<file path="src/rtl/reg_file_pkg.sv">
// Shared types and parameter-check helpers for the parametrised register file.
package reg_file_pkg;

  typedef enum logic [0:0] {
    CLR_IDLE = 1'b0,
    CLR_RUN  = 1'b1
  } clr_state_e;

  function automatic bit depth_ok(input int depth);
    return (depth >= 2) && ((depth & (depth - 1)) == 0);
  endfunction

  function automatic bit aw_ok(input int depth, input int aw);
    return aw == $clog2(depth);
  endfunction

endpackage

</file>
<file path="src/rtl/reg_file_param_if.sv">
// Decode/write-back side bundle of the register file: write port, two read
// ports, pending-write scoreboard and clear request.
interface reg_file_param_if #(
  parameter int DW = 8,
  parameter int AW = 3
);
  logic          Wen;
  logic [AW-1:0] Waddr;
  logic [DW-1:0] Wdat;
  logic [AW-1:0] RaddrA;
  logic [AW-1:0] RaddrB;
  logic [DW-1:0] RdatA;
  logic [DW-1:0] RdatB;
  logic          Pend_set;
  logic [AW-1:0] Pend_addr;
  logic          PendA;
  logic          PendB;
  logic          Clr_req;
  logic          Busy;

  modport master (
    output Wen, Waddr, Wdat, RaddrA, RaddrB, Pend_set, Pend_addr, Clr_req,
    input  RdatA, RdatB, PendA, PendB, Busy
  );

  modport slave (
    input  Wen, Waddr, Wdat, RaddrA, RaddrB, Pend_set, Pend_addr, Clr_req,
    output RdatA, RdatB, PendA, PendB, Busy
  );
endinterface

</file>
<file path="src/rtl/reg_file_clr_fsm.sv">
// Clear sequencer: walks a pointer over every entry once per accepted request,
// holding busy for exactly DEPTH cycles.
module reg_file_clr_fsm
  import reg_file_pkg::*;
#(
  parameter int DEPTH = 8,
  parameter int AW    = $clog2(DEPTH)
) (
  input  logic          clk,
  input  logic          rst_n,
  input  logic          clr_req_i,
  output logic          busy_o,
  output logic [AW-1:0] clr_idx_o
);

  clr_state_e    state_q, state_d;
  logic [AW-1:0] ptr_q, ptr_d;

  // NOTE: sequential state uses non-blocking assignments only, so every flop
  // samples its pre-edge inputs regardless of block ordering.
  always_ff @(posedge clk) begin
    if (!rst_n) begin
      state_q <= CLR_IDLE;
      ptr_q   <= '0;
    end else begin
      state_q <= state_d;
      ptr_q   <= ptr_d;
    end
  end

  // NOTE: every output of this block gets a default first; a missing branch
  // assignment would otherwise infer a latch.
  always_comb begin
    state_d = state_q;
    ptr_d   = ptr_q;
    unique case (state_q)
      CLR_IDLE: begin
        if (clr_req_i) begin
          state_d = CLR_RUN;
          ptr_d   = '0;
        end
      end
      CLR_RUN: begin
        // Pointer wraps to zero naturally since DEPTH is a power of two.
        ptr_d = ptr_q + 1'b1;
        if (ptr_q == AW'(DEPTH - 1)) begin
          state_d = CLR_IDLE;
        end
      end
      default: begin
        state_d = CLR_IDLE;
        ptr_d   = '0;
      end
    endcase
  end

  assign busy_o    = (state_q == CLR_RUN);
  assign clr_idx_o = ptr_q;

endmodule

</file>
<file path="src/rtl/reg_file_param.sv">
// Parametrised 2-read/1-write register file with optional write bypass,
// optional zero register, pending-write scoreboard and sequenced clear.
module reg_file_param
  import reg_file_pkg::*;
#(
  parameter int DW       = 8,
  parameter int DEPTH    = 8,
  parameter int AW       = $clog2(DEPTH),
  parameter bit BYPASS   = 1'b1,
  parameter bit ZERO_REG = 1'b0
) (
  input  logic              Clk,
  input  logic              Reset_n,
  reg_file_param_if.slave   bus
);

  if (!depth_ok(DEPTH) || !aw_ok(DEPTH, AW)) begin : g_bad_params
    $error("reg_file_param: DEPTH must be a power of 2 >= 2 and AW = clog2(DEPTH)");
  end

  logic [DW-1:0]    core_q [DEPTH];
  logic [DW-1:0]    core_d [DEPTH];
  logic [DEPTH-1:0] pend_q, pend_d;

  logic          busy;
  logic [AW-1:0] clr_idx;
  logic          wr_acc;
  logic          pend_acc;
  logic [DW-1:0] rdat_a, rdat_b;

  reg_file_clr_fsm #(
    .DEPTH (DEPTH),
    .AW    (AW)
  ) u_clr_fsm (
    .clk       (Clk),
    .rst_n     (Reset_n),
    .clr_req_i (bus.Clr_req),
    .busy_o    (busy),
    .clr_idx_o (clr_idx)
  );

  // Write-back and pending issue are dropped while the clear engine runs, and
  // anything aimed at the hard-wired zero entry is dropped as well.
  assign wr_acc   = bus.Wen && !busy && !(ZERO_REG && (bus.Waddr == '0));
  assign pend_acc = bus.Pend_set && !busy && !(ZERO_REG && (bus.Pend_addr == '0));

  always_comb begin
    core_d = core_q;
    pend_d = pend_q;
    if (busy) begin
      core_d[clr_idx] = '0;
      pend_d[clr_idx] = 1'b0;
    end
    if (wr_acc) begin
      core_d[bus.Waddr] = bus.Wdat;
      pend_d[bus.Waddr] = 1'b0;
    end
    // A same-cycle issue to the entry being written back wins: new load in flight.
    if (pend_acc) begin
      pend_d[bus.Pend_addr] = 1'b1;
    end
  end

  // NOTE: this array is built from flops, not a RAM macro, so resetting every
  // entry is legal and is what lets reset abort a clear half-way through.
  always_ff @(posedge Clk) begin
    if (!Reset_n) begin
      core_q <= '{default: '0};
      pend_q <= '0;
    end else begin
      core_q <= core_d;
      pend_q <= pend_d;
    end
  end

  always_comb begin
    rdat_a = core_q[bus.RaddrA];
    if (BYPASS && wr_acc && (bus.Waddr == bus.RaddrA)) begin
      rdat_a = bus.Wdat;
    end
    if (ZERO_REG && (bus.RaddrA == '0)) begin
      rdat_a = '0;
    end
  end

  always_comb begin
    rdat_b = core_q[bus.RaddrB];
    if (BYPASS && wr_acc && (bus.Waddr == bus.RaddrB)) begin
      rdat_b = bus.Wdat;
    end
    if (ZERO_REG && (bus.RaddrB == '0)) begin
      rdat_b = '0;
    end
  end

  assign bus.RdatA = rdat_a;
  assign bus.RdatB = rdat_b;
  assign bus.PendA = pend_q[bus.RaddrA] && !(ZERO_REG && (bus.RaddrA == '0));
  assign bus.PendB = pend_q[bus.RaddrB] && !(ZERO_REG && (bus.RaddrB == '0));
  assign bus.Busy  = busy;

endmodule

</file>
<file path="src/flat_wrapper.sv">
// flat-port wrapper written by rule: the top's interface ports become plain ports
module reg_file_param_flat import reg_file_pkg::*;
#(
  parameter int DW       = 8,
  parameter int DEPTH    = 8,
  parameter int AW       = $clog2(DEPTH),
  parameter bit BYPASS   = 1'b1,
  parameter bit ZERO_REG = 1'b0
)
  (Clk, Reset_n, bus_Wen, bus_Waddr, bus_Wdat, bus_RaddrA, bus_RaddrB, bus_Pend_set, bus_Pend_addr, bus_Clr_req, bus_RdatA, bus_RdatB, bus_PendA, bus_PendB, bus_Busy);
  reg_file_param_if #(.DW(DW), .AW(AW)) bus_i ();
  input  logic Clk;
  input  logic Reset_n;
  input wire logic [$bits(bus_i.Wen)-1:0] bus_Wen;
  input wire logic [$bits(bus_i.Waddr)-1:0] bus_Waddr;
  input wire logic [$bits(bus_i.Wdat)-1:0] bus_Wdat;
  input wire logic [$bits(bus_i.RaddrA)-1:0] bus_RaddrA;
  input wire logic [$bits(bus_i.RaddrB)-1:0] bus_RaddrB;
  input wire logic [$bits(bus_i.Pend_set)-1:0] bus_Pend_set;
  input wire logic [$bits(bus_i.Pend_addr)-1:0] bus_Pend_addr;
  input wire logic [$bits(bus_i.Clr_req)-1:0] bus_Clr_req;
  output wire logic [$bits(bus_i.RdatA)-1:0] bus_RdatA;
  output wire logic [$bits(bus_i.RdatB)-1:0] bus_RdatB;
  output wire logic [$bits(bus_i.PendA)-1:0] bus_PendA;
  output wire logic [$bits(bus_i.PendB)-1:0] bus_PendB;
  output wire logic [$bits(bus_i.Busy)-1:0] bus_Busy;
  assign bus_i.Wen = bus_Wen;
  assign bus_i.Waddr = bus_Waddr;
  assign bus_i.Wdat = bus_Wdat;
  assign bus_i.RaddrA = bus_RaddrA;
  assign bus_i.RaddrB = bus_RaddrB;
  assign bus_i.Pend_set = bus_Pend_set;
  assign bus_i.Pend_addr = bus_Pend_addr;
  assign bus_i.Clr_req = bus_Clr_req;
  assign bus_RdatA = bus_i.RdatA;
  assign bus_RdatB = bus_i.RdatB;
  assign bus_PendA = bus_i.PendA;
  assign bus_PendB = bus_i.PendB;
  assign bus_Busy = bus_i.Busy;
  reg_file_param #(.DW(DW), .DEPTH(DEPTH), .AW(AW), .BYPASS(BYPASS), .ZERO_REG(ZERO_REG)) u_core (.Clk(Clk), .Reset_n(Reset_n), .bus(bus_i));
endmodule
</file>
<file path="config.mk">
export PLATFORM = ihp-sg13g2
export DESIGN_NAME = reg_file_param_flat
export DESIGN_NICKNAME = d
export VERILOG_FILES = /design/src/rtl/reg_file_pkg.sv /design/src/rtl/reg_file_param_if.sv /design/src/rtl/reg_file_clr_fsm.sv /design/src/rtl/reg_file_param.sv /design/src/flat_wrapper.sv
export SDC_FILE = /design/constraint.sdc
export NUM_CORES = 1
export LEC_CHECK = 0
export ABC_AREA = 1
export BUFFER_PORTS_ARGS = -buffer_cell sg13g2_buf_4
export CORE_ASPECT_RATIO = 1.2
export CORE_MARGIN = 22
export CORE_UTILIZATION = 35
export CTS_BUF_LIST = sg13g2_buf_16
export CTS_CLUSTER_SIZE = 8
export DETAILED_ROUTE_END_ITERATION = 12
export GPL_TIMING_DRIVEN = 0
export PLACE_DENSITY = 0.56
export SLEW_MARGIN = 20
export SYNTH_ARGS = -nofsm -noshare
export SYNTH_HDL_FRONTEND = slang
export SYNTH_HIERARCHICAL = 1
export SYNTH_SLANG_ARGS = --single-unit
export TNS_END_PERCENT = 50
</file>
<file path="constraint.sdc">
create_clock -name Clk -period 1.55 [get_ports Clk]
set_input_delay 0.31 -clock Clk [delete_from_list [all_inputs] [get_ports Clk]]
set_output_delay 0.31 -clock Clk [all_outputs]
set_load 0.05 [all_outputs]
</file>
<file path="ihp-sg13g2_excerpts/config.mk">
# From ihp-sg13g2/config.mk (excerpt)
# The design's config.mk overrides what is set with ?=.
export DONT_USE_CELLS += \
sg13g2_lgcp_1 \
sg13g2_sighold \
sg13g2_slgcp_1 \
sg13g2_dfrbp_2
export IO_PLACER_V ?= Metal2
export IO_PLACER_H ?= Metal3
export CORE_MARGIN ?= 17.5
export PLACE_DENSITY ?= 0.65
export MIN_ROUTING_LAYER    ?= Metal2
export MAX_ROUTING_LAYER    ?= Metal5
</file>
<file path="ihp-sg13g2_excerpts/tech.lef">
# From ihp-sg13g2/lef/sg13g2_tech.lef (excerpt)
LAYER Metal1
  TYPE ROUTING ;
  DIRECTION HORIZONTAL ;
  PITCH 0.42 ;
  WIDTH 0.16 ;
END Metal1
LAYER Metal2
  TYPE ROUTING ;
  DIRECTION VERTICAL ;
  PITCH 0.48 ;
  WIDTH 0.20 ;
END Metal2
LAYER Metal3
  TYPE ROUTING ;
  DIRECTION HORIZONTAL ;
  PITCH 0.42 ;
  WIDTH 0.20 ;
END Metal3
LAYER Metal4
  TYPE ROUTING ;
  DIRECTION VERTICAL ;
  PITCH 0.48 ;
  WIDTH 0.20 ;
END Metal4
LAYER Metal5
  TYPE ROUTING ;
  DIRECTION HORIZONTAL ;
  PITCH 0.42 ;
  WIDTH 0.20 ;
END Metal5
# From ihp-sg13g2/lef/sg13g2_stdcell.lef (excerpt)
SITE CoreSite
  CLASS CORE ;
  SIZE 0.48 BY 3.78 ;
END CoreSite
</file>
<file path="ihp-sg13g2_excerpts/setRC.tcl">
# From ihp-sg13g2/setRC.tcl (excerpt)
# Resistance in kohm and capacitance in pF, per um of wire. Final timing uses extracted values instead.
set_layer_rc -layer Metal2 -resistance 2.53519E-03 -capacitance 1.69121E-04
set_layer_rc -layer Metal3 -resistance 1.54329E-03 -capacitance 1.82832E-04
set_layer_rc -layer Metal4 -resistance 6.31424E-04 -capacitance 1.66454E-04
set_layer_rc -layer Metal5 -resistance 6.84051E-04 -capacitance 8.57431E-05
set_wire_rc -signal -resistance 2.07259E-03 -capacitance 1.73072E-04
set_wire_rc -clock -resistance 2.48603E-03 -capacitance 1.44812E-04
</file>
<file path="ihp-sg13g2_excerpts/cells.lib">
/* An excerpt, not the whole library; the values are those that the flow read. It holds, for a
   selection of cell families, the type with the most instances after synthesis of the first run.
   Some cells of the worst setup path after synthesis of the first run are included. Delay tables
   are given for some arcs of that path. Of an arc's conditions, only those that set its delay on
   the path are kept. Everything else is left out. */
/* ihp-sg13g2/lib/sg13g2_stdcell_typ_1p20V_25C.lib */
library (sg13g2_stdcell_typ_1p20V_25C) {
  delay_model : table_lookup;
  capacitive_load_unit (1,pf);
  leakage_power_unit : "1pW";
  time_unit : "1ns";
  voltage_unit : "1V";
  input_threshold_pct_fall : 50;
  input_threshold_pct_rise : 50;
  nom_temperature : 25;
  nom_voltage : 1.2;
  output_threshold_pct_fall : 50;
  output_threshold_pct_rise : 50;
  slew_lower_threshold_pct_fall : 20;
  slew_lower_threshold_pct_rise : 20;
  slew_upper_threshold_pct_fall : 80;
  slew_upper_threshold_pct_rise : 80;
  operating_conditions (sg13g2_stdcell_typ_1p20V_25C) {
    process : 1;
    temperature : 25;
    voltage : 1.2;
  }
  lu_table_template (TIMING_DELAY_7x7ds1) {
    variable_1 : input_net_transition;
    variable_2 : total_output_net_capacitance;
  }
  cell (sg13g2_a21oi_1) {
    area : 9.072;
    cell_leakage_power : 114.477;
    pin (Y) {
      direction : "output";
      function : "!((A1*A2)+B1)";
      max_capacitance : 0.3;
    }
    pin (A1) {
      direction : "input";
      capacitance : 0.00301392;
    }
    pin (A2) {
      direction : "input";
      capacitance : 0.00304949;
    }
    pin (B1) {
      direction : "input";
      capacitance : 0.00287829;
    }
  }
  cell (sg13g2_a22oi_1) {
    area : 10.8486;
    pin (Y) {
      direction : "output";
      function : "!((A1*A2)+(B1*B2))";
      max_capacitance : 0.3;
      timing () {
        related_pin : "B2";
        timing_sense : negative_unate;
        timing_type : combinational;
        when : "(A1 * !A2)";
        cell_fall (TIMING_DELAY_7x7ds1) {
          index_1 ("0.0186, 0.0966, 0.174, 0.3294, 0.6408, 1.263, 2.5074");
          index_2 ("0.001, 0.0234, 0.039, 0.0648, 0.108, 0.18, 0.3");
          values ( \
            "0.0346027, 0.128508, 0.192537, 0.297978, 0.474808, 0.768829, 1.25867", \
            "0.0598503, 0.170419, 0.23514, 0.340913, 0.517417, 0.811947, 1.30177", \
            "0.0741788, 0.206527, 0.275347, 0.382694, 0.559502, 0.853616, 1.34394", \
            "0.0935818, 0.263053, 0.343488, 0.461037, 0.642365, 0.936887, 1.42612", \
            "0.1207, 0.346919, 0.449692, 0.590871, 0.795374, 1.10384, 1.59528", \
            "0.156251, 0.466003, 0.601299, 0.786018, 1.0386, 1.39681, 1.92503", \
            "0.202641, 0.623543, 0.812434, 1.06019, 1.39482, 1.84742, 2.47895" \
          );
        }
      }
    }
    pin (A1) {
      direction : "input";
      capacitance : 0.00310361;
    }
    pin (A2) {
      direction : "input";
      capacitance : 0.00309569;
    }
    pin (B1) {
      direction : "input";
      capacitance : 0.00303787;
    }
    pin (B2) {
      direction : "input";
      capacitance : 0.00301539;
    }
  }
  cell (sg13g2_buf_2) {
    area : 9.072;
    pin (X) {
      direction : "output";
      function : "A";
      max_capacitance : 0.6;
      timing () {
        related_pin : "A";
        timing_sense : positive_unate;
        timing_type : combinational;
        cell_rise (TIMING_DELAY_7x7ds1) {
          index_1 ("0.0186, 0.0966, 0.174, 0.3294, 0.6408, 1.263, 2.5074");
          index_2 ("0.001, 0.0468, 0.078, 0.1296, 0.216, 0.36, 0.6");
          values ( \
            "0.0560683, 0.126202, 0.169967, 0.241918, 0.362315, 0.562233, 0.895548", \
            "0.0935084, 0.164723, 0.20844, 0.280341, 0.400506, 0.601202, 0.934418", \
            "0.117733, 0.190429, 0.234213, 0.306203, 0.42641, 0.626761, 0.960431", \
            "0.152792, 0.229717, 0.272788, 0.344359, 0.46425, 0.664215, 0.997503", \
            "0.200937, 0.287749, 0.330368, 0.401223, 0.520785, 0.719891, 1.05289", \
            "0.26609, 0.368462, 0.411913, 0.48229, 0.601108, 0.800279, 1.13212", \
            "0.354724, 0.48041, 0.528316, 0.600564, 0.719995, 0.917843, 1.24889" \
          );
        }
      }
    }
    pin (A) {
      direction : "input";
      capacitance : 0.00261926;
    }
  }
  cell (sg13g2_dfrbpq_1) {
    area : 48.9888;
    cell_leakage_power : 510.516;
    pin (Q) {
      direction : "output";
      function : "IQ";
      max_capacitance : 0.3;
    }
    pin (CLK) {
      direction : "input";
      capacitance : 0.00276968;
    }
    pin (D) {
      direction : "input";
      capacitance : 0.00141962;
    }
    pin (RESET_B) {
      direction : "input";
      capacitance : 0.00508666;
    }
    ff (IQ,IQN) {
      clear : "RESET_B'";
      clocked_on : "CLK";
      next_state : "D";
    }
  }
  cell (sg13g2_nand2_1) {
    area : 7.2576;
    cell_leakage_power : 81.2456;
    pin (Y) {
      direction : "output";
      function : "!(A*B)";
      max_capacitance : 0.3;
    }
    pin (A) {
      direction : "input";
      capacitance : 0.00288593;
    }
    pin (B) {
      direction : "input";
      capacitance : 0.00297812;
    }
  }
  cell (sg13g2_nor2_1) {
    area : 7.2576;
    cell_leakage_power : 82.9235;
    pin (Y) {
      direction : "output";
      function : "!(A+B)";
      max_capacitance : 0.3;
    }
    pin (A) {
      direction : "input";
      capacitance : 0.00304068;
    }
    pin (B) {
      direction : "input";
      capacitance : 0.00291906;
    }
  }
  cell (sg13g2_o21ai_1) {
    area : 9.072;
    cell_leakage_power : 126.64;
    pin (Y) {
      direction : "output";
      function : "!((A1+A2)*B1)";
      max_capacitance : 0.3;
    }
    pin (A1) {
      direction : "input";
      capacitance : 0.00337155;
    }
    pin (A2) {
      direction : "input";
      capacitance : 0.0033406;
    }
    pin (B1) {
      direction : "input";
      capacitance : 0.00320963;
    }
  }
}
</file>
# The excerpt's cells in the synthesized netlist of the first run
# synth_cell_usage
lib_cell	n	total_area_um2
nand2_1	173	1255.6
nor2_1	87	631.4
a21oi_1	81	734.8
dfrbpq_1	76	3723.1
o21ai_1	75	680.4
buf_2	14	127.0
a22oi_1	2	21.7
types not in the excerpt (16)	302	2545.6
all cells	810	9719.7

# Cell delays on the worst setup path before layout of the first run
# Ideal clock, no wire load.
# synth_path_start
path_type	input -> output
port_arrival_ns	0.3100
# synth_path_arcs
lib_cell	pins	edge_in_out	input_slew_ns	fanout	load_pF	arc_delay_ns	t_out_ns
buf_2	A -> X	rise -> rise	0.0000	10	0.0371	0.1023	0.4123
buf_2	A -> X	rise -> rise	0.0850	10	0.0318	0.1357	0.5480
nand2_1	B -> Y	rise -> fall	0.0761	1	0.0031	0.0629	0.6108
o21ai_1	B1 -> Y	fall -> rise	0.0366	1	0.0031	0.0393	0.6501
a22oi_1	B2 -> Y	rise -> fall	0.0702	1	0.0032	0.0614	0.7115
o21ai_1	A2 -> Y	fall -> rise	0.0586	1	0.0500	0.4179	1.1294
# synth_path_end
arrival_time_ns	1.1294
required_ns	1.2400
path_slack_ns	0.1106

==> results of run 1 <==
kinds of logic after synthesis:
logic type / after synthesis
flops: 76
buf+inv: 145
compound gates: 158
xor+xnor: 4
other cells: 2
simple gates: 425
critical path, stage by stage:
cell,delay (ns)
buf_4,0.08
buf_8,0.07
buf_8,0.09
nor2_2,0.05
nor3_2,0.15
buf_8,0.12
nand2_2,0.11
nand3_1,0.09
nand2_2,0.09
buf_8,0.11
sequential cells by signal, indices dropped and copies added (netlist names):
signal,count
u_core/core_q,64
u_core/u_clr_fsm/clr_idx_o,3
u_core/u_clr_fsm/busy_o,1
u_core/pend_q,8
through the flow:
stage          total power (W)  worst slack (ns)  utilization, %   TNS, ns  std cells
2_1_floorplan         0.003209            0.1106               -         0        884
3_3_place_gp          0.003459           -0.1598           39.01    -1.736        917
3_5_place_dp          0.003507           -0.5543           40.64    -7.846        979
4_1_cts               0.005974         -0.005173           46.82  -0.01644       1010
5_1_grt               0.006154          -0.07531           47.28   -0.5744       1011
6_report              0.005967          -0.02950           47.28   -0.1274       1011
path summary, 6_finish.rpt:
check / startpoint / end / cells past startpoint
worst max-delay path: bus_RaddrA[2] / bus_RdatA[0] / 10
worst min-delay path: Reset_n / u_core/u_clr_fsm/clr_idx_o[2]$_SDFFE_PN0P_ / 3
worst max register to register: u_core/u_clr_fsm/busy_o$_SDFF_PN0_ / u_core/pend_q[6]$_SDFF_PN0_ / 7
worst min register to register: u_core/pend_q[6]$_SDFF_PN0_ / u_core/pend_q[6]$_SDFF_PN0_ / 2
power by group:
group | total [W] | switching, W | internal (W)
Combinational | 0.000931 | 0.000554 | 0.000377
Sequential | 0.00275 | 0.0000214 | 0.00273
Clock | 0.00229 | 0.000699 | 0.00159
Total | 0.00597 | 0.00127 | 0.00469
repair_timing:
item | 4_1_cts | 5_1_grt
endpoints found under the setup margin | 18 | 18
pin swaps | 24 | 30
gates resized for setup | 134 | 24
setup buffers | 11 | 4
metal layers:
layer | up-vias | track usage, %
Metal5 | - | 0.2112
Metal4 | 14 | 1.882
Metal3 | 384 | 13.37
Metal2 | 2930 | 24.45
Metal1 | 3009 | -
cell usage after synthesis, drive strengths merged:
master,instances
inv,91
nor3,1
nor2b,19
dfrbpq,76
a22oi,2
nand2b,3
tiehi,2
a21oi,81
nand4,8
o21ai,75
buf,54
xor2,4
nand2,182
nand3,119
nor2,93
layout make-up:
cell class | instances | area share [%]
Tie cell | 76 | 4.239
Multi-Input combinational cell | 587 | 38.61
Clock inverter | 4 | 0.1673
Clock buffer | 17 | 5.926
Inverter | 91 | 4.573
Sequential cell | 76 | 28.63
Timing Repair Buffer | 107 | 12.48
Buffer | 53 | 5.382
==> flow_summary.ini, run 1 <==
[worst_setup_path]
arrival_ns = 1.27
critPathRequiredTime_ns = 1.24
cp_max_fo = 8
r2r_slack_ns = 0.22
end_kind = primary output
worstSetupPathType = in -> out
crit_path_start_kind = input pin

[yosys]
netlist_area_mm2 = 0.009720
synth_xor_xnor_area_share_pct = 0.5974
yosysSeqAreaShare_pct = 38.31
synth_area_leader_cell = dfrbpq_1
synth_comb_area_leader = simple AND/OR/NAND/NOR gates
synth.area.top_cells = dfrbpq_1 38%, nand2_1 13%, nand3_1 11%, a21oi_1 7.6%, o21ai_1 7.0%
synthSimpleGateAreaFrac_pct = 35.37
ys_types = 23
syn-mean-instance-area_um2 = 12.00
synthCells = 810
synth_compound_area_share_pct = 14.78
synth_top_cell_area_share_pct = 38.31
synthMuxAreaShare_pct = 0
synth_warnings = 5
ys_ff_latch = 76

[cts]
clkSinkCount = 76
insertion_delay_ns = 0.23
clk_pin_slew_worst_paths_ns = 0.02
cts_buffer_depth = 2
cts-root-buf = buf_16
cts_tree = done
h-tree-depth = 4
cts_buffers = 17
hold_buffers = 0

[timing]
worst_pin_slew_ns = 0.3696
slew_headroom_pct = 85.26
layout_setup_ws_ns = -0.02950
max_freq_mhz = 633.1
rsz0062_at_grt = true
hold_violations = 0
drv_fanout = 1
fin_crit_ns = 1.579
hold_ws_ns = 0.2522
drv_slew = 0
finClkSkew_ns = 0.02209
fin_crit_sh_pct = 101.9
setup_viol = 7

[outcome]
status = finished with violations
violations = fanout limit, setup timing

[die]
die_w_um = 196.1
io_pins = 44
num_rows = 48
tapCellCount = 0
fp.coreArea_mm2 = 0.02752
start_util_pct = 35.32
die_y_um = 226.6
dieArea_mm2 = 0.04443

[drt]
vias_per_cell = 6.268
dr.pass1.iters = 5
highest_layer = Metal5
ant_nets = 0
drc = 0
wl_metal2_mm = 15.22
post_drt_wl_per_cell_um = 31.37
vias = 6337
drtIter0Drc = 621
drt-total-wl_mm = 31.71
routed-wl-metal3_mm = 12.63
metal4_length_mm = 3.563

[place]
hpwl_mm = 25.24
place_congestion = 0.5211
dpl_cell_area_mm2 = 0.01119
io_buffers = 33

[power_and_ir_drop]
cellPowerDensity_mw_per_mm2 = 458.5
power.leakage_nw = 983.8
max-vdd-ir-drop_mv = 8.093

[finish]
fin_area_mm2 = 0.01301
seqCellArea_mm2 = 0.003725
nNetsFinal = 1034
areaGrowthSynthToFinish_pct = 33.88
antenna_cells = 0
multi_input_area_mm2 = 0.005024
num-fill-cells = 1733
layout_commonest_cell = nand2_1
drive_gt1_share_pct = 16.52
layout_common_cells = 150 x nand2_1, 119 x nand3_1, 85 x nor2_1, 81 x a21oi_1

[global_routing]
grt_max_degree = 17
antenna_found_initial = 0
grt_usage_pct = 9.595
grt_pass1_vias = 5974
overflow = 0
grt_pass1_wl_mm = 45.81

[min_path]
hp-class = in -> reg

[run]
cap_violations = 0
No activity file was read; power rests on OpenSTA's default activity.
==> inputs of run 2 (changes only) <==
- clock period: 1.55 -> 1.95 ns (I/O delays scaled with it)
==> flow_summary.ini, run 2 (synthesized netlist as in run 1, its figures left out) <==
[outcome]
status = finished with violations
violations = fanout limit

[global_routing]
grt_pass1_wl_mm = 45.24
overflow = 0
grt_max_degree = 17
antenna_found_initial = 0
grt_pass1_vias = 5926
grt_usage_pct = 9.516

[worst_setup_path]
worstSetupPathType = in -> out
reg2regPathDepth = 10
critPathRequiredTime_ns = 1.56
cp_max_fo = 8
crit_path_start_kind = input pin
worstPathCellList = buf_4, buf_8, buf_2, buf_1, buf_4, nand2_1, nand2_1, nand3_1, nand3_1, nand2_1, buf_4
arrival_ns = 1.54
max_stage_delay_ns = 0.16
end_kind = primary output
cp_slowest_cell = buf_1

[finish]
drive_gt1_share_pct = 13.80
areaGrowthSynthToFinish_pct = 25.80
largest_reg_flops = 64
layout_commonest_cell = nand2_1
largest_register = u_core/core_q
layout_common_cells = 167 x nand2_1, 119 x nand3_1, 86 x nor2_1, 81 x a21oi_1, 78 x inv_1
nNetsFinal = 1023
antenna_cells = 0

[cts]
clkSinkCount = 76
insertion_delay_ns = 0.23
h-tree-depth = 4
clk_pin_slew_worst_paths_ns = 0.02
cts-root-buf = buf_16
hold_buffers = 0
cts_buffer_depth = 2
cts_buffers = 17
cts_tree = done

[die]
die_y_um = 226.6
start_util_pct = 35.32
num_rows = 48
dieArea_mm2 = 0.04443
die_w_um = 196.1
fp.coreArea_mm2 = 0.02752
tapCellCount = 0
io_pins = 44

[drt]
drtIter0Drc = 537
dr.pass1.iters = 5
drc = 0
vias_per_cell = 6.251
vias = 6251
post_drt_wl_per_cell_um = 31.12
ant_nets = 0
drt-total-wl_mm = 31.12

[timing]
worst_pin_slew_ns = 0.3748
setup_viol = 0
fin_setup_tns_ns = 0
finClkSkew_ns = 0.02182
slew_headroom_pct = 85.05
max_freq_mhz = 517.9
hold_violations = 0
drv_fanout = 1
drv_slew = 0
rsz0062_at_grt = true
fin_crit_ns = 1.931
fin_crit_sh_pct = 99.02

[power_and_ir_drop]
power.leakage_nw = 1003
cellPowerDensity_mw_per_mm2 = 379.1
finalPower_w = 0.004635
max-vdd-ir-drop_mv = 6.380

[place]
place_congestion = 0.5211
io_buffers = 33
hpwl_mm = 25.24

[min_path]
hp-class = reg -> reg
whs_path_depth = 2

[run]
cap_violations = 0
[run 2: changes by cell type in the layout (fill, tap and decap cells not counted), moves of 2 or more]
| cell | previous run | this run |
|---|---|---|
| buf_1 | 72 | 69 |
| inv_8 | 2 | 0 |
| inv_1 | 76 | 78 |
| buf_8 | 44 | 11 |
| buf_16 | 23 | 17 |
| nand2_2 | 32 | 15 |
| buf_4 | 27 | 45 |
| nand2_1 | 150 | 167 |
| buf_2 | 11 | 24 |
[run 2: power by group]
group	internal, W	switching (W)
clock network	0.00126	0.000554
logic	0.000219	0.000415
registers	0.00217	0.0000168
total	0.00365	0.000986
[run 2: path summary, 6_finish.rpt]
check	slack (ns)	startpoint	endpoint
worst min-delay path	0.32	u_core/core_q[63]$_SDFF_PN0_	u_core/core_q[63]$_SDFF_PN0_
worst min register to register	0.32	u_core/core_q[63]$_SDFF_PN0_	u_core/core_q[63]$_SDFF_PN0_
worst max-delay path	0.02	bus_RaddrA[2]	bus_RdatA[2]
worst max register to register	0.66	u_core/u_clr_fsm/busy_o$_SDFF_PN0_	u_core/core_q[38]$_SDFF_PN0_
[run 2: area by class of cell]
cell class | instances | area (µm²)
Buffer | 53 | 488.1
Clock buffer | 17 | 771.1
Clock inverter | 4 | 21.77
Fill cell | 1809 | 15290
Inverter | 91 | 569.7
Multi-Input combinational cell | 587 | 4959
Sequential cell | 76 | 3723
Tie cell | 76 | 551.6
Timing Repair Buffer | 96 | 1143
[run 2: worst max-delay path: cells and delay by family]
family,cells,cell delay [ns]
buffers and inverters,6,0.74
and+or+nand+nor,5,0.42
[run 2: timing repair]
action                                  CTS  global route
pin swaps                                 1             5
setup buffers                             0             1
endpoints found under the setup margin   18            18
gates resized for setup                  29            31
[run 2: routing by layer]
layer   GRT usage [%]  routed length (µm)  vias up
Metal4          1.490                3328        8
Metal5              0                  55        -
Metal3          13.80               12840      363
Metal1              -                   -     2981
Metal2          24.20               14890     2899
[run 2: per-stage QoR]
step / worst slack (ns) / hold WS [ns] / utilization (%) / cells / area, µm²
after floorplan: 0.3506 / 0.2828 / - / 884 / 10260
after global placement: 0.08022 / 0.2970 / 39.01 / 917 / 10740
after detailed placement: -0.3143 / 0.3047 / 40.64 / 979 / 11190
after CTS: 0.01646 / 0.3129 / 43.91 / 1000 / 12080
after global routing: -0.01170 / 0.2865 / 44.43 / 1000 / 12230
final: 0.01909 / 0.3158 / 44.43 / 1000 / 12230
==> inputs of run 3 (changes only) <==
- CORE_ASPECT_RATIO: 1.2 -> 0.6
==> flow_summary.ini, run 3 (synthesized netlist as in run 1, its figures left out) <==
[worst_setup_path]
worstSetupPathType = in -> out
critPathRequiredTime_ns = 1.56
crit_path_start_kind = input pin
reg2regPathDepth = 7
cp_max_fo = 8
arrival_ns = 1.53
end_kind = primary output

[timing]
worst_pin_slew_ns = 0.3980
slew_headroom_pct = 84.13
max_freq_mhz = 520.4
finClkSkew_ns = 0.007518
fin_crit_ns = 1.922
hold_violations = 0
drv_fanout = 1
fin_setup_tns_ns = 0
rsz0062_at_grt = false
drv_slew = 0
fin_crit_sh_pct = 98.55
layout_setup_ws_ns = 0.02829
setup_viol = 0

[min_path]
whs_path_depth = 2
hp-class = reg -> reg

[place]
hpwl_mm = 25.62
io_buffers = 33
dp_cells = 979
place_congestion = 0.5484
dp_slack_ns = -0.3076

[die]
num_rows = 33
die_y_um = 173.1
start_util_pct = 36.24
dieArea_mm2 = 0.04485
die_w_um = 259.1
io_pins = 44
fp.coreArea_mm2 = 0.02682
tapCellCount = 0

[global_routing]
grt_pass1_wl_mm = 45.96
grt_usage_pct = 9.419
antenna_found_initial = 0
grt_pass1_vias = 6202
grt_max_degree = 17
overflow = 0

[cts]
hold_buffers = 0
h-tree-depth = 4
clkSinkCount = 76
clk_pin_slew_worst_paths_ns = 0.02
cts-root-buf = buf_16
cts_tree = done
cts_buffer_depth = 2
cts_buffers = 17
insertion_delay_ns = 0.22

[power_and_ir_drop]
cellPowerDensity_mw_per_mm2 = 382.0
max-vdd-ir-drop_mv = 6.892
power.leakage_nw = 964.9

[finish]
antenna_cells = 0
layout_commonest_cell = nand2_1
drive_gt1_share_pct = 13.60
layout_common_cells = 170 x nand2_1, 119 x nand3_1, 86 x nor2_1, 81 x a21oi_1, 77 x inv_1
largest_reg_flops = 64
fin_cells = 1000
final_util_pct = 45.34
areaGrowthSynthToFinish_pct = 25.13
num-fill-cells = 1733
nNetsFinal = 1023
largest_register = u_core/core_q

[drt]
post_drt_wl_per_cell_um = 31.52
vias_per_cell = 5.983
vias = 5983
drt-total-wl_mm = 31.52
ant_nets = 0
drc = 0
routed-wl-metal3_mm = 17.73
wl_metal2_mm = 12.37
metal4_length_mm = 1.245
dr.pass1.iters = 5
drtIter0Drc = 417

[run]
cap_violations = 0

[outcome]
status = finished with violations
violations = fanout limit
## run 3: final timing paths
check,slack [ns],to,from
setup / recovery,0.03,bus_RdatA[0],bus_RaddrA[0]
hold reg to reg,0.31,u_core/core_q[53]$_SDFF_PN0_,u_core/core_q[53]$_SDFF_PN0_
setup reg to reg,0.60,u_core/core_q[31]$_SDFF_PN0_,u_core/u_clr_fsm/busy_o$_SDFF_PN0_
hold / removal,0.31,u_core/core_q[53]$_SDFF_PN0_,u_core/core_q[53]$_SDFF_PN0_
## run 3: repair_timing
action / 4_1_cts / 5_1_grt
pin swaps: 2 / 4
setup buffers: 1 / 0
setup endpoints to repair: 18 / 18
resized for setup: 23 / 24
## run 3: layout make-up
class / instances / area (µm²) / area share, %
multi-input combinational: 587 / 4948 / 40.68
sequential: 76 / 3723 / 30.61
inverter: 91 / 571.5 / 4.699
buffer: 53 / 488.1 / 4.013
clock inverter: 4 / 21.77 / 0.1790
tie: 76 / 551.6 / 4.535
clock buffer: 17 / 771.1 / 6.340
timing repair buffer: 96 / 1087 / 8.936
## run 3: worst max-delay path, stage by stage
cell and delay [ns]:
buf_4 0.09, buf_2 0.10, buf_2 0.13, buf_1 0.13, buf_2 0.16, nand3_1 0.14
nand3_1 0.09, nand3_1 0.08, nand2_1 0.07, buf_4 0.14
## run 3: metal layers
metal | part of all wire, % | global-route usage [%] | vias to the layer above
Metal3 | 56 | 19.48 | 209
Metal2 | 39 | 17.61 | 2777
Metal4 | 4.0 | 0.2007 | 25
Metal1 | - | - | 2972
Metal5 | 0.54 | 0.07005 | -
## run 3: metrics by stage
step | instance area, µm² | hold slack [ns] | power (W)
floorplan | 10260 | 0.2828 | 0.002550
global placement | 10740 | 0.3045 | 0.002752
detailed placement | 11190 | 0.3081 | 0.002787
CTS | 12080 | 0.3150 | 0.004626
global route | 12160 | 0.3243 | 0.004770
finish | 12160 | 0.3118 | 0.004646
## run 3: power by group
group,total [W],switching [W],internal (W)
combinational,0.000633,0.000420,0.000212
clock,0.00183,0.000564,0.00126
sequential,0.00219,0.0000192,0.00217
total,0.00465,0.00100,0.00364
